--- src/rtl/mult_repadd_seq.sv ---
// -----------------------------------------------------------------------------
// mult_repadd_seq
//   Unsigned multiplier by repeated addition. A multiplicand register M is
//   added into a 2*WIDTH accumulator once per clock while a down-counter
//   (loaded with the other operand) runs to zero. With SWAP_MIN=1 the smaller
//   operand is used as the count, so the operation takes min(a,b) adds.
//
//   Parameters
//     WIDTH     operand width; product is 2*WIDTH bits
//     SWAP_MIN  1: count with min(a,b), add max(a,b); 0: add a, count b
//
//   Ports
//     i_clk      rising-edge clock
//     i_rst_n    asynchronous active-low reset
//     i_start    request, accepted only while o_ready=1
//     i_abort    cancels an operation in RUN (no done, product cleared)
//     i_a_in     operand A, sampled on the accepting edge only
//     i_b_in     operand B, sampled on the accepting edge only
//     o_ready    high in IDLE
//     o_busy     high in RUN
//     o_done     one-cycle pulse, product valid
//     o_product  result, held from done until replaced by a later operation
//
//   Timing: start accepted at edge k with count N -> o_done high after edge
//   k+N+1, back in IDLE after edge k+N+2.
// -----------------------------------------------------------------------------
module mult_repadd_seq #(
  parameter int WIDTH    = 8,
  parameter bit SWAP_MIN = 1'b1
) (
  input  logic               i_clk,
  input  logic               i_rst_n,
  input  logic               i_start,
  input  logic               i_abort,
  input  logic [WIDTH-1:0]   i_a_in,
  input  logic [WIDTH-1:0]   i_b_in,
  output logic               o_ready,
  output logic               o_busy,
  output logic               o_done,
  output logic [2*WIDTH-1:0] o_product
);

  typedef enum logic [1:0] {
    ST_IDLE = 2'd0,
    ST_RUN  = 2'd1,
    ST_DONE = 2'd2
  } state_t;

  state_t               r_state;
  state_t               w_state_nxt;
  logic [WIDTH-1:0]     r_m;
  logic [WIDTH-1:0]     w_m_nxt;
  logic [WIDTH-1:0]     r_cnt;
  logic [WIDTH-1:0]     w_cnt_nxt;
  logic [2*WIDTH-1:0]   r_acc;
  logic [2*WIDTH-1:0]   w_acc_nxt;
  logic [2*WIDTH-1:0]   r_product;
  logic [2*WIDTH-1:0]   w_product_nxt;
  logic                 r_ready;
  logic                 r_busy;
  logic                 r_done;
  logic                 w_swap;

  // Swap only on a strict less-than so that ties keep M = a.
  assign w_swap = SWAP_MIN && (i_a_in < i_b_in);

  // Next-state and datapath update for the IDLE/RUN/DONE sequence.
  always_comb begin
    w_state_nxt   = r_state;
    w_m_nxt       = r_m;
    w_cnt_nxt     = r_cnt;
    w_acc_nxt     = r_acc;
    w_product_nxt = r_product;
    case (r_state)
      ST_IDLE: begin
        if (i_start) begin
          w_state_nxt = ST_RUN;
          w_m_nxt     = w_swap ? i_b_in : i_a_in;
          w_cnt_nxt   = w_swap ? i_a_in : i_b_in;
          w_acc_nxt   = {(2*WIDTH){1'b0}};
        end else begin
          w_state_nxt = ST_IDLE;
        end
      end
      ST_RUN: begin
        // Abort wins over both completion and another add.
        if (i_abort) begin
          w_state_nxt   = ST_IDLE;
          w_product_nxt = {(2*WIDTH){1'b0}};
        end else if (r_cnt == {WIDTH{1'b0}}) begin
          w_state_nxt   = ST_DONE;
          w_product_nxt = r_acc;
        end else begin
          w_acc_nxt = r_acc + {{WIDTH{1'b0}}, r_m};
          w_cnt_nxt = r_cnt - {{(WIDTH-1){1'b0}}, 1'b1};
        end
      end
      ST_DONE: begin
        w_state_nxt = ST_IDLE;
      end
      default: begin
        w_state_nxt = ST_IDLE;
      end
    endcase
  end

  // State, datapath and output registers; status flags decoded from next state.
  always_ff @(posedge i_clk or negedge i_rst_n) begin
    if (!i_rst_n) begin
      r_state   <= ST_IDLE;
      r_m       <= {WIDTH{1'b0}};
      r_cnt     <= {WIDTH{1'b0}};
      r_acc     <= {(2*WIDTH){1'b0}};
      r_product <= {(2*WIDTH){1'b0}};
      r_ready   <= 1'b1;
      r_busy    <= 1'b0;
      r_done    <= 1'b0;
    end else begin
      r_state   <= w_state_nxt;
      r_m       <= w_m_nxt;
      r_cnt     <= w_cnt_nxt;
      r_acc     <= w_acc_nxt;
      r_product <= w_product_nxt;
      r_ready   <= (w_state_nxt == ST_IDLE);
      r_busy    <= (w_state_nxt == ST_RUN);
      r_done    <= (w_state_nxt == ST_DONE);
    end
  end

  assign o_ready   = r_ready;
  assign o_busy    = r_busy;
  assign o_done    = r_done;
  assign o_product = r_product;

endmodule
--- config.mk ---
export PLATFORM = asap7
export DESIGN_NAME = mult_repadd_seq
export DESIGN_NICKNAME = d
export VERILOG_FILES = /design/src/rtl/mult_repadd_seq.sv
export SDC_FILE = /design/constraint.sdc
export NUM_CORES = 1
export LEC_CHECK = 0
export ABC_AREA = 1
export BUFFER_PORTS_ARGS = -buffer_cell BUFx2_ASAP7_75t_R
export CELL_PAD_IN_SITES_DETAIL_PLACEMENT = 2
export CELL_PAD_IN_SITES_GLOBAL_PLACEMENT = 2
export CORE_UTILIZATION = 35
export CORNER = BC
export DETAILED_ROUTE_END_ITERATION = 10
export PLACE_DENSITY = 0.73
export SLEW_MARGIN = 20
export SYNTH_ARGS = -nofsm -noshare
export SYNTH_HDL_FRONTEND = slang
export SYNTH_SLANG_ARGS = --single-unit
--- constraint.sdc ---
# times in ps, capacitances in fF
create_clock -name i_clk -period 235 [get_ports i_clk]
set_input_delay 11.75 -clock i_clk [delete_from_list [all_inputs] [get_ports i_clk]]
set_output_delay 11.75 -clock i_clk [all_outputs]
set_load 2 [all_outputs]
**After elaboration in Yosys (flattened, before gate mapping)**

Cells that the tools add are included.

- Magnitude comparators: 1
- Eq/ne operators: 6
- Add/subtract/negate cells: 2
- Multiplexer cells: 16
- Reduce and logical (&&, ||, !) cells: 8

Operators with widths:

| cell | number |
|---|---|
| $mux W16 | 5 |
| $mux W8 | 5 |
| $pmux W16 S2 | 1 |
| $add A16 B8 Y16 | 1 |
| $pmux W8 S2 | 1 |
| $logic_not A8 Y1 | 1 |
| $lt A8 B8 Y1 | 1 |
| $sub A8 B1 Y8 const B | 1 |
| $ne A2 B2 Y1 const B | 3 |
| $eq A2 B1 Y1 const B | 2 |
| $logic_not A2 Y1 | 2 |
| $mux W2 | 2 |
| $pmux W2 S2 | 1 |
| $reduce_and A2 Y1 | 2 |
| $reduce_and A4 Y1 | 1 |
| $reduce_bool A2 Y1 | 2 |
| $eq A2 B2 Y1 const B | 1 |
| $mux W1 | 1 |

- Word-level logic and storage cells: 41
- Bits of input ports: 20
- Output and inout bits: 19
- Bits in registers: 53

**Longest topological paths before layout**

Gate-level depths: netlist of run 1.

- Depth in word-level cells: 5
- Mapped depth: 11

**Least setup slack after synthesis of run 1**

OpenSTA, ideal clock, no wires.

- Path kind: register -> register
- From: register r_cnt[0]
- To: register r_cnt[4]
- Path slack: 7.4 ps
- Arrival: 212.5 ps
- Library setup time: 15.1 ps
- Data required time: 219.9 ps
- Buffers on the path: 1
- Cell stages (with the launch flop): 9
- Clock period less this slack: 227.6 ps
- Cells stage by stage: DFFASRHQNx1 > NAND3x2 > NOR2x2 > NAND3x2 > OAI21x1 > OAI21x1 > BUFx4f > OAI21x1 > OAI21x1

- Cells in the longest elaborated chain, start to end: 4

Ends and longest elaborated chain:

| what | RTL line | text |
|---|---|---|
| start, declared | 53 | `logic [WIDTH-1:0] r_cnt;` |
| start signal, assigned | 112 | `r_cnt <= {WIDTH{1'b0}};` |
| start signal, assigned | 121 | `r_cnt <= w_cnt_nxt;` |
| $sub A8 B1 Y8 | 95 | `w_cnt_nxt = r_cnt - {{(WIDTH-1){1'b0}}, 1'b1};` |
| $mux W8 | 90 | `end else if (r_cnt == {WIDTH{1'b0}}) begin` |
| $mux W8 | 87 | `if (i_abort) begin` |
| $pmux W8 S2 | 74 | `case (r_state)` |

Several ways; a longest one is shown, not always the timed one. The select of a mux whose other input is x is not followed.
A chain may end at the register's enable or synchronous reset.

**Final worst setup path of run 1**

- From: register r_acc[1]
- To: register r_acc[14]

- Cells in the longest elaborated chain, start to end: 4

Ends and longest elaborated chain:

| what | RTL line | text |
|---|---|---|
| start, declared | 55 | `logic [2*WIDTH-1:0] r_acc;` |
| start signal, assigned | 113 | `r_acc <= {(2*WIDTH){1'b0}};` |
| start signal, assigned | 122 | `r_acc <= w_acc_nxt;` |
| $add A16 B8 Y16 | 94 | `w_acc_nxt = r_acc + {{WIDTH{1'b0}}, r_m};` |
| $mux W16 | 90 |  |
| $mux W16 | 87 |  |
| $pmux W16 S2 | 74 |  |

No other way between the ends. The select of a mux whose other input is x is not followed.

==> results of run 1 <==
worst min path at each step:
| stage | endpoint | from | slack, ps |
|---|---|---|---|
| 5_1_grt | o_ready | i_rst_n | 5 |
| 2_1_floorplan | o_ready | i_rst_n | -14 |
| 4_1_cts | o_ready | i_rst_n | 3 |
| 3_3_place_gp | o_product[0] | i_rst_n | 28 |
| 3_5_place_dp | o_product[0] | i_rst_n | 29 |
| 6_report | o_ready | i_rst_n | 4 |
worst max-delay path: stages, from the launching register on:
cell and delay (ps):
DFFASRHQNx1 46, INVx1 22, FAx1 20, INVx1 14
NAND2x1 10, AOI21x1 20, AOI21x1 21, BUFx3 24
NOR3x1 11, OAI21x1 9, OAI21x1 11
cell families after synthesis:
logic type	count (synthesis)
adders and majority gates	3
AOI/OAI and AO/OA	119
and+or+nand+nor	127
buffers and inverters	87
xor gates and xnor gates	11
other	1
DFF	51
layout make-up:
class / instances / area, um2
fillers: 998 / 83.2
multi-input cells: 260 / 29.0
flip-flops and latches: 51 / 19.3
repair buffers: 104 / 8.15
inverters: 73 / 3.43
well taps: 90 / 2.62
tie cells: 51 / 2.23
clock buffers: 7 / 0.919
power by group:
group | total, mW | leakage [nW] | internal [mW] | switching [mW]
clock | 0.205 | 0.761 | 0.0992 | 0.105
sequential | 0.434 | 5.55 | 0.336 | 0.0984
combinational | 0.817 | 25.6 | 0.352 | 0.465
total | 1.46 | 31.9 | 0.787 | 0.669
what timing repair did:
item	CTS	global route
endpoints found under the setup margin	0	10
hold buffers	35	0
endpoints found under the hold margin	38	0
setup buffers	0	13
cell usage in the layout, fill, tap and decap left out:
master,synthesis,final
AND2x2,14,14
AND2x4,1,1
AND3x1,6,6
AND4x1,1,1
AO21x1,14,14
AOI21x1,35,35
AOI22x1,8,8
BUFx12,0,1
BUFx2,8,73
BUFx3,4,29
BUFx4,0,5
BUFx6f,1,2
BUFx8,0,1
DFFASRHQNx1,51,51
FAx1,1,1
INVx1,67,67
INVx2,3,3
INVx4,1,1
INVx6,2,2
MAJx2,2,2
NAND2x1,44,44
NAND2x2,2,2
NAND3x1,4,4
NAND3x2,2,2
NOR2x1,41,41
NOR2x2,1,1
NOR3x1,8,8
OA21x2,5,5
OAI21x1,39,39
OAI22x1,18,18
OR2x2,2,2
OR4x1,1,1
TIEHIx1,1,51
XNOR2x2,3,3
XOR2x2,8,8
stage by stage:
| step | util [%] | setup TNS [ps] | hold WS, ps |
|---|---|---|---|
| after global routing | 44.1 | -0.504 | 4.91 |
| after floorplan | - | 0 | -14.0 |
| after detailed placement | 41.0 | 0 | 29.0 |
| after CTS | 43.3 | 0 | 3.10 |
| after global placement | 41.0 | 0 | 28.4 |
| final | 44.1 | 0 | 4.11 |
state kept, by name, indices dropped and copies added (netlist names):
name       count
r_cnt          8
o_ready        1
r_m            8
o_product     16
r_acc         16
r_state        1
o_done         1
routing by layer:
layer	vias up	wire length, um
M1	1517	-
M2	2203	493
M3	101	661
M4	23	50
M5	0	26
M6	0	0
M7	-	0
==> metrics, run 1 <==
core area 149 um2; cell with the most instances after synthesis INVx1; YS warnings 1; Global Route Usage Sum just under 8%; vias in the first global route just under 4000; f_max 4.48 GHz; max-cap violations 0; worst slew pin tran ~91 ps; Wirelength per Cell 1.94 um; Syn Inst Count around 400; most frequent cells after synthesis 67 x INVx1, 51 x DFFASRHQNx1, 44 x NAND2x1; worst relative slew slack between 70 and 80%; number of routed nets with antenna violations 0; area grow syn2layout 23.9%; Adder-Cell Fraction of Synth Area less than 1%; worst slack, placed ~4.6 ps; Critical Path End r_acc[14]; Initial DRC Count 42; Netlist cell types 33; P_leak approximately 32 nW; DIE AREA 205 um2; CTS Buf Count 5; simple-gate area share of the yosys netlist 23.9%; Critical R2R Launch r_acc[1]; flop and latch count out of synthesis between 50 and 60; M3 usage 16.7%; Max Buffers Root-to-Sink 2; DR vias 3844; drt total wl between 1000 and 1500 um; TritonCTS clock tree done; H-tree lvl count 2; Max Slew Vio Count 0; post-synth top area cell DFFASRHQNx1; largest net degree at the start of global routing 26; outcome completed; fin crit share around 95%; worst min path class in -> async; Reg clk slew, reported paths between 20 and 25 ps; largest family of logic cells by synthesized area compound AO/OA/AOI/OAI gates; FF-to-FF path depth 10; vias per inst slightly above 6; part of the Yosys area used for sequential elements a little over a third; xor and xnor area share after synthesis 3.33%; Reg-to-Reg End r_acc[14]; worst skew pair latency roughly 45 ps; n_diodes 0; Detail Placement HPWL about 920 um; Final Wtd Congestion ~0.52; chip width roughly 14 um; gr busiest metal M2; required time of the worst setup path around 270 ps; Design Power roughly 1.5 mW; Power Density 22200 nW/um2; min cycle time layout ~220 ps; Die H between 10 and 15 um; Worst Setup SP r_acc[1]; VDD IR max ~4.6 mV; clk_skew around 3.5 ps; I/O pin count 39; Area contributors post-synth DFFASRHQNx1 36%, OAI21x1 8.6%, AOI21x1 7.7%, NAND2x1 7.3%, NOR2x1 6.8%; Nets 567; final setup fails 0; M2 Use GR roughly 17%; Max Fanout on Critical Path 5; first-pass GRT wire length between 2000 and 2500 um; Crit Path Class reg -> reg; share of cells above drive strength 1 between 20% and 30%; flop2flop setup slack about 12 ps; M4 Use GR under 10%; Layout Cells excl Fill 636; crit path launch type flip-flop; DRC errors left 0; fin area approximately 66 um2; Setup crit end kind flip-flop; Yosys top cell area share 36.4%; Final Hold Vio Count 0; Critical Path AT approximately 260 ps; asr flop ratio synth 100%; initial core utilization 35.6%; placed instance area 61.1 um2; GRT Residual Overflow 0; Clock Tree Root BUFx4; # rows 45; count of input and output buffers 38; Initial DRT Pass Iterations 4; Synth Cell Area around 53 um2; min setup slack post-route approximately 12 ps; Resized cells post-CTS 0; Avg Inst Size Synth around 0.13 um2; ys flop type DFFASRHQNx1; DP Cell Count 581; complex-gate fraction of the synthesized area about a quarter; clk sink count about 50
Note: power is estimated with default switching activity, not from simulation.
==> run 2: changes to the inputs <==
- GPL_TIMING_DRIVEN: default -> 0
==> run 2 against run 1 <==
Net effect: the flow now finishes with violations (negative hold slack); final cell count is 1.4% lower; wire length hardly changed; register-to-register slack hardly changed; critical endpoint is now r_acc[12]; largest cell class unchanged.
==> metrics, run 2 (synthesized netlist as in run 1, its figures left out) <==
outcome finished with violations; failing checks negative hold slack; crit path launch type flip-flop; GRT Residual Overflow 0 (unchanged); f_max 4.46 GHz (-0.53%); most frequent cells in the layout 75 x BUFx2, 65 x INVx1, 51 x DFFASRHQNx1, 51 x TIEHIx1, 44 x NAND2x1; Max Fanout on Critical Path 5 (unchanged); vias in the first global route 3897 (+0.80%); worst relative slew slack 45.6% (-26 points); CP cell instances NOR2x1 -> FAx1 -> INVx1 -> NAND2x1 -> AOI21x1 -> AOI21x1 -> INVx1 -> AOI21x1 -> OAI21x1 -> OAI21x1; slowest stage delay, CP 51 ps (+5 ps); P_leak 31.3 nW (-2.0%); Global Route Usage Sum 7.68% (-0.063 points); Wirelength per Cell 1.96 um (+1.5%); RSZ-0062 raised after global routing false; area grow syn2layout 22.6%; DRC errors left 0 (unchanged); largest net degree at the start of global routing 52 (+100%); clk_skew 3.40 ps (-0.141 ps); Final Hold Vio Count 3 (+3); Nets 557 (-1.8%); fin crit share 95.5% (+0.50 points); Finished Core Util 43.7% (-0.48 points); slowest stage cell on the critical path DFFASRHQNx1; Initial DRT Pass Iterations 3 (-1); required time of the worst setup path 267 ps (about the same); wl on M2 500 um (+1.4%); n_diodes 0 (unchanged); Die H 14.3 um (unchanged); Clock Tree Root BUFx4; Reg area 19.3 um2 (unchanged); I/O pin count 39 (unchanged); CP most frequent cell AOI21x1; share of cells above drive strength 1 28.1% (-0.64 points); Initial DRC Count 52 (+24%); TritonCTS clock tree done; vias per inst 5.99 (-0.86%); final setup fails 0 (unchanged); DR vias 3757 (-2.3%); initial core utilization 35.6% (unchanged); DIE AREA 205 um2 (unchanged); Max Buffers Root-to-Sink 2 (unchanged); min cycle time layout 224 ps (+1.18 ps); number of routed nets with antenna violations 0 (unchanged); Detail Placement HPWL 915 um (-0.74%); H-tree lvl count 2 (unchanged); max-cap violations 0 (unchanged); first-pass GRT wire length 2000 um (-1.4%); Fillers 981 (-1.7%); Power Density 22400 nW/um2 (+1.1%); Multi-input gate area 29.1 um2 (+0.20%); routed length on M4 54 um (+8.0%); Setup crit end kind flip-flop; chip width 14.3 um (unchanged); hold_ws -1.92 ps (-6.03 ps); CTS Buf Count 5 (unchanged); drt total wl 1230 um (about the same); Max Slew Vio Count 0 (unchanged); clk sink count 51 (unchanged); VDD IR max 4.56 mV (-1.4%); worst min path class in -> async; count of input and output buffers 38 (unchanged); worst skew pair latency 45 ps (about the same); # rows 45 (unchanged); most common cell after layout, fill and taps aside BUFx2; core area 149 um2 (unchanged); Detail Route M3 WL 659 um (-0.30%); worst slew pin tran 174 ps (+83.5 ps); Crit Path Class reg -> reg; Final Wtd Congestion 0.538 (+3.5%); Critical Path AT 257 ps (about the same); Reg clk slew, reported paths 21 ps (about the same)
[run 2: routing by layer]
| layer | vias to the layer above | GRT usage, % | part of all wire [%] |
|---|---|---|---|
| M7 | - | 0 | 0 |
| M6 | 0 | 0 | 0 |
| M5 | 0 | 1.39 | 1.5 |
| M4 | 19 | 1.95 | 4.4 |
| M3 | 107 | 17.0 | 53 |
| M2 | 2133 | 16.5 | 41 |
| M1 | 1498 | - | - |
[run 2: timing repair]
item	in CTS	in global routing
hold endpoints to repair	12	0
hold buffers	30	0
gates cloned	0	0
setup buffers	9	5
pin swaps	2	2
resized for setup	0	3
setup endpoints to repair	33	15
[run 2: final timing paths]
path / start / to / slack (ps) / cells after the start
worst max-delay path: r_acc[0] / r_acc[12] / 11 / 10
worst min-delay path: i_rst_n / o_product[1] / -2 / 1
worst max register to register: r_acc[0] / r_acc[12] / 11 / 10
worst min register to register: r_acc[13] / o_product[13] / 39 / 1
max in group asynchronous: i_rst_n / o_ready / 178 / 1
min in group i_clk: i_b_in[7] / r_cnt[7] / 8 / 4
[run 2: cell type report]
| class | instances | share of cell area [%] |
|---|---|---|
| clock inverters | 1 | 0.112 |
| plain buffers | 12 | 1.59 |
| flip-flops and latches | 51 | 29.7 |
| inverters | 73 | 5.32 |
| clock buffers | 7 | 1.41 |
| repair buffers | 82 | 9.60 |
| multi-input cells | 260 | 44.8 |
| tie cells | 51 | 3.43 |
| well taps | 90 | 4.04 |
[run 2: power by group]
group	switching [mW]	total [mW]	internal (mW)	leakage [nW]
sequential	0.0837	0.419	0.336	5.55
combinational	0.477	0.824	0.347	24.9
clock	0.111	0.213	0.102	0.810
[run 2: worst max-delay path: cells and delay by family, from the launching register on]
family / cells / cell delay (ps)
AOI/OAI and AO/OA: 5 / 74
and+or+nand+nor: 2 / 35
DFF: 1 / 51
buffers and inverters: 2 / 30
adders and majority gates: 1 / 19
[run 2: metrics by stage]
| step | worst slack (ps) | std cells | power [mW] | TNS (ps) | instance area (um2) |
|---|---|---|---|---|---|
| 5_1_grt | 0.599 | 627 | 1.52 | 0 | 65.0 |
| 6_report | 10.5 | 627 | 1.46 | 0 | 65.0 |
| 3_5_place_dp | -16.2 | 577 | 1.18 | -324 | 60.6 |
| 2_1_floorplan | 7.43 | 449 | 1.08 | 0 | 55.2 |
| 3_3_place_gp | -15.7 | 577 | 1.17 | -302 | 60.6 |
| 4_1_cts | 1.38 | 623 | 1.44 | 0 | 64.6 |
==> run 3: changes to the inputs <==
--- a/config.mk
+++ b/config.mk
@@ -7,3 +7,2 @@
 export LEC_CHECK = 0
-export ABC_AREA = 1
 export BUFFER_PORTS_ARGS = -buffer_cell BUFx2_ASAP7_75t_R
@@ -11,3 +10,3 @@
 export CELL_PAD_IN_SITES_GLOBAL_PLACEMENT = 2
-export CORE_UTILIZATION = 35
+export CORE_UTILIZATION = 38
 export CORNER = BC
@@ -15,3 +14,3 @@
 export GPL_TIMING_DRIVEN = 0
-export PLACE_DENSITY = 0.73
+export PLACE_DENSITY = 0.77
 export SLEW_MARGIN = 20
==> constraint.sdc (replaced) <==
# times in ps, capacitances in fF
create_clock -name i_clk -period 235 [get_ports i_clk]
set_input_delay 23.5 -clock i_clk [delete_from_list [all_inputs] [get_ports i_clk]]
set_output_delay 23.5 -clock i_clk [all_outputs]
set_load 2 [all_outputs]
==> run 3 against run 2 <==
Net effect: the flow finishes with violations (negative setup slack); global-route usage is 0.093 points higher; final cell count down 16%; sequential share of layout area rose by 3.9 points; die area decreased by 16%; synthesized cell count decreased by 18%; critical path depth shrank 2; utilization up 4.4 points; register-to-register slack worse by 16 ps; largest cell class unchanged.
==> metrics, run 3 <==
outcome finished with violations; failing checks negative setup slack; ys flop type DFFASRHQNx1; P_leak 28.3 nW (-9.4%); vias in the first global route 3489 (-10%); Final Wtd Congestion 0.529 (-1.8%); Setup crit end kind flip-flop; Critical R2R Launch r_acc[0]; TritonCTS clock tree done; RSZ-0062 raised after global routing true; core area 120 um2 (-20%); flop2flop setup slack -6 ps (-16 ps); worst slew pin tran 169 ps (-4.57 ps); most frequent cells in the layout 54 x BUFx2, 51 x DFFASRHQNx1, 51 x TIEHIx1; required time of the worst setup path 267 ps (about the same); crit path launch type flip-flop; Crit Path Class reg -> reg; largest net degree at the start of global routing 52 (unchanged); part of the Yosys area used for sequential elements 41.2% (+4.7 points); hold_ws 2.19 ps (+4.11 ps); Max Buffers Root-to-Sink 2 (unchanged); number of routed nets with antenna violations 0 (unchanged); DR vias 3485 (-7.2%); VDD IR max 10.7 mV (+130%); area grow syn2layout 22.2%; Reg-to-Reg End r_acc[12]; initial core utilization 39.3% (+3.7 points); Power Density 23800 nW/um2 (+6.3%); Wirelength per Cell 2.06 um (+4.7%); Die H 13.1 um (-8.3%); Clock Tree Root BUFx4; worst min path class in -> reg; Max Slew Vio Count 0 (unchanged); fin area 57.4 um2 (-12%); Area contributors post-synth DFFASRHQNx1 41%, OAI22x1 5.6%, INVx1 4.5%, AO21x1 4.3%, OA211x2 4.2%; Netlist cell types 43 (+30%); Reg clk slew, reported paths 22 ps (about the same); Hold Path Sink r_cnt[7]; # rows 40 (-11%); Max Fanout on Critical Path 6 (+1); Design Power 1.37 mW (-6.1%); placed instance area 54.3 um2 (-11%); worst slack, placed -22.1 ps (-5.95 ps); Syn Inst Count 326 (-18%); f_max 4.16 GHz (-6.7%); CTS Buf Count 5 (unchanged); clk sink count 51 (unchanged); min cycle time layout 241 ps (+16.2 ps); n_diodes 0 (unchanged); Synth Cell Area 47.0 um2 (-11%); count of input and output buffers 38 (unchanged); most common cell after layout, fill and taps aside BUFx2; final setup fails 5 (+5); fin crit share 102% (+6.9 points); YS warnings 1 (unchanged); min setup slack post-route -5.61 ps (-16.2 ps); worst relative slew slack 47.1% (+1.4 points); Initial DRT Pass Iterations 4 (+1); FF-to-FF path depth 8 (-2); flop and latch count out of synthesis 51 (unchanged); HP Start i_start; drt total wl 1080 um (-12%); hold path cells 4; Nets 467 (-16%); DRC errors left 0 (unchanged); worst skew pair latency 44 ps (about the same); Detail Placement HPWL 815 um (-11%); chip width 13.1 um (-8.3%); vias per inst 6.61 (+10%); cell with the most instances after synthesis DFFASRHQNx1; GRT Residual Overflow 0 (unchanged); Critical Path AT 272 ps (+15 ps); clk_skew 3.55 ps (+0.150 ps); post-synth top area cell DFFASRHQNx1; Final Hold Vio Count 0 (-3); max-cap violations 0 (unchanged); asr flop ratio synth 100% (unchanged); Yosys top cell area share 41.2% (+4.7 points); Avg Inst Size Synth 0.144 um2 (+8.4%); share of cells above drive strength 1 39.6% (+11 points); Global Route Usage Sum 7.77% (+0.093 points); H-tree lvl count 2 (unchanged); I/O pin count 39 (unchanged); Finished Core Util 48.0% (+4.4 points); Initial DRC Count 69 (+33%); DIE AREA 172 um2 (-16%); first-pass GRT wire length 1760 um (-12%); most frequent cells after synthesis 51 x DFFASRHQNx1, 48 x INVx1, 23 x AO21x1
## run 3: cell types whose count changed after synthesis, moves of 17 or more
cell	change
OA211x2	+17
AOI21x1	-30
OAI21x1	-27
NOR2x1	-38
INVx1	-19
NAND2x1	-33
## run 3: worst max-delay path by stage
| stage | startpoint | endpoint | slack [ps] |
|---|---|---|---|
| 4_1_cts | r_acc[0] | r_acc[12] | -7 |
| 3_5_place_dp | r_acc[1] | r_acc[10] | -22 |
| 3_3_place_gp | r_acc[1] | r_acc[10] | -21 |
| 5_1_grt | r_acc[0] | r_acc[12] | -11 |
| 2_1_floorplan | r_acc[1] | r_acc[10] | -6 |
| 6_report | r_acc[0] | r_acc[12] | -6 |
## run 3: per-stage QoR
step                instances  TNS (ps)
floorplan                 376     -13.3
global placement          494      -114
detailed placement        494      -145
CTS                       519     -18.4
global route              527     -50.1
finish                    527     -16.2
## run 3: area by class of cell
| cell class | count | area, um2 |
|---|---|---|
| Tap cell | 80 | 2.33 |
| Multi-Input combinational cell | 204 | 23.6 |
| Buffer | 21 | 1.81 |
| Timing Repair Buffer | 63 | 4.93 |
| Fill cell | 805 | 62.2 |
| Tie cell | 51 | 2.23 |
| Clock inverter | 1 | 0.0875 |
| Clock buffer | 7 | 0.860 |
| Inverter | 49 | 2.17 |
| Sequential cell | 51 | 19.3 |
## run 3: worst max-delay path: stages, from the launching register on
cell         delay (ps)
DFFASRHQNx1          49
NOR2x1               15
FAx1                 20
MAJx2                26
OA221x2              25
OA31x2               23
OR4x1                29
XOR2x2               24
AND2x2               14
## run 3: cells by family after synthesis
kind of cell / Yosys count / share of synthesized area, %
xor+xnor: 17 / 5.84
other cells: 1 / 0.0931
simple gates: 75 / 15.0
flops: 51 / 41.2
buf+inv: 70 / 8.38
fa+ha+maj: 7 / 2.11
compound gates: 105 / 27.4
## run 3: where the power goes
| group | total, mW | internal [mW] | switching [mW] | leakage (nW) |
|---|---|---|---|---|
| registers | 0.393 | 0.336 | 0.0570 | 5.57 |
| logic | 0.773 | 0.419 | 0.355 | 22.0 |
| clock network | 0.201 | 0.0924 | 0.108 | 0.750 |
| total | 1.37 | 0.847 | 0.520 | 28.3 |
## run 3: layer usage
layer	vias to the layer above	wire length, um	global-route usage [%]
M1	1321	-	-
M7	-	0	0
M3	130	561	16.7
M4	27	49	1.67
M6	0	0	0
M5	0	24	1.72
M2	2007	448	17.5
## run 3: timing repair
| action | CTS | global route |
|---|---|---|
| gates resized for setup | 1 | 1 |
| hold endpoints to repair | 2 | 0 |
| pin swaps | 17 | 4 |
| endpoints found under the setup margin | 18 | 16 |
| setup buffers | 15 | 8 |
| hold buffers | 2 | 0 |
| gates cloned | 0 | 0 |
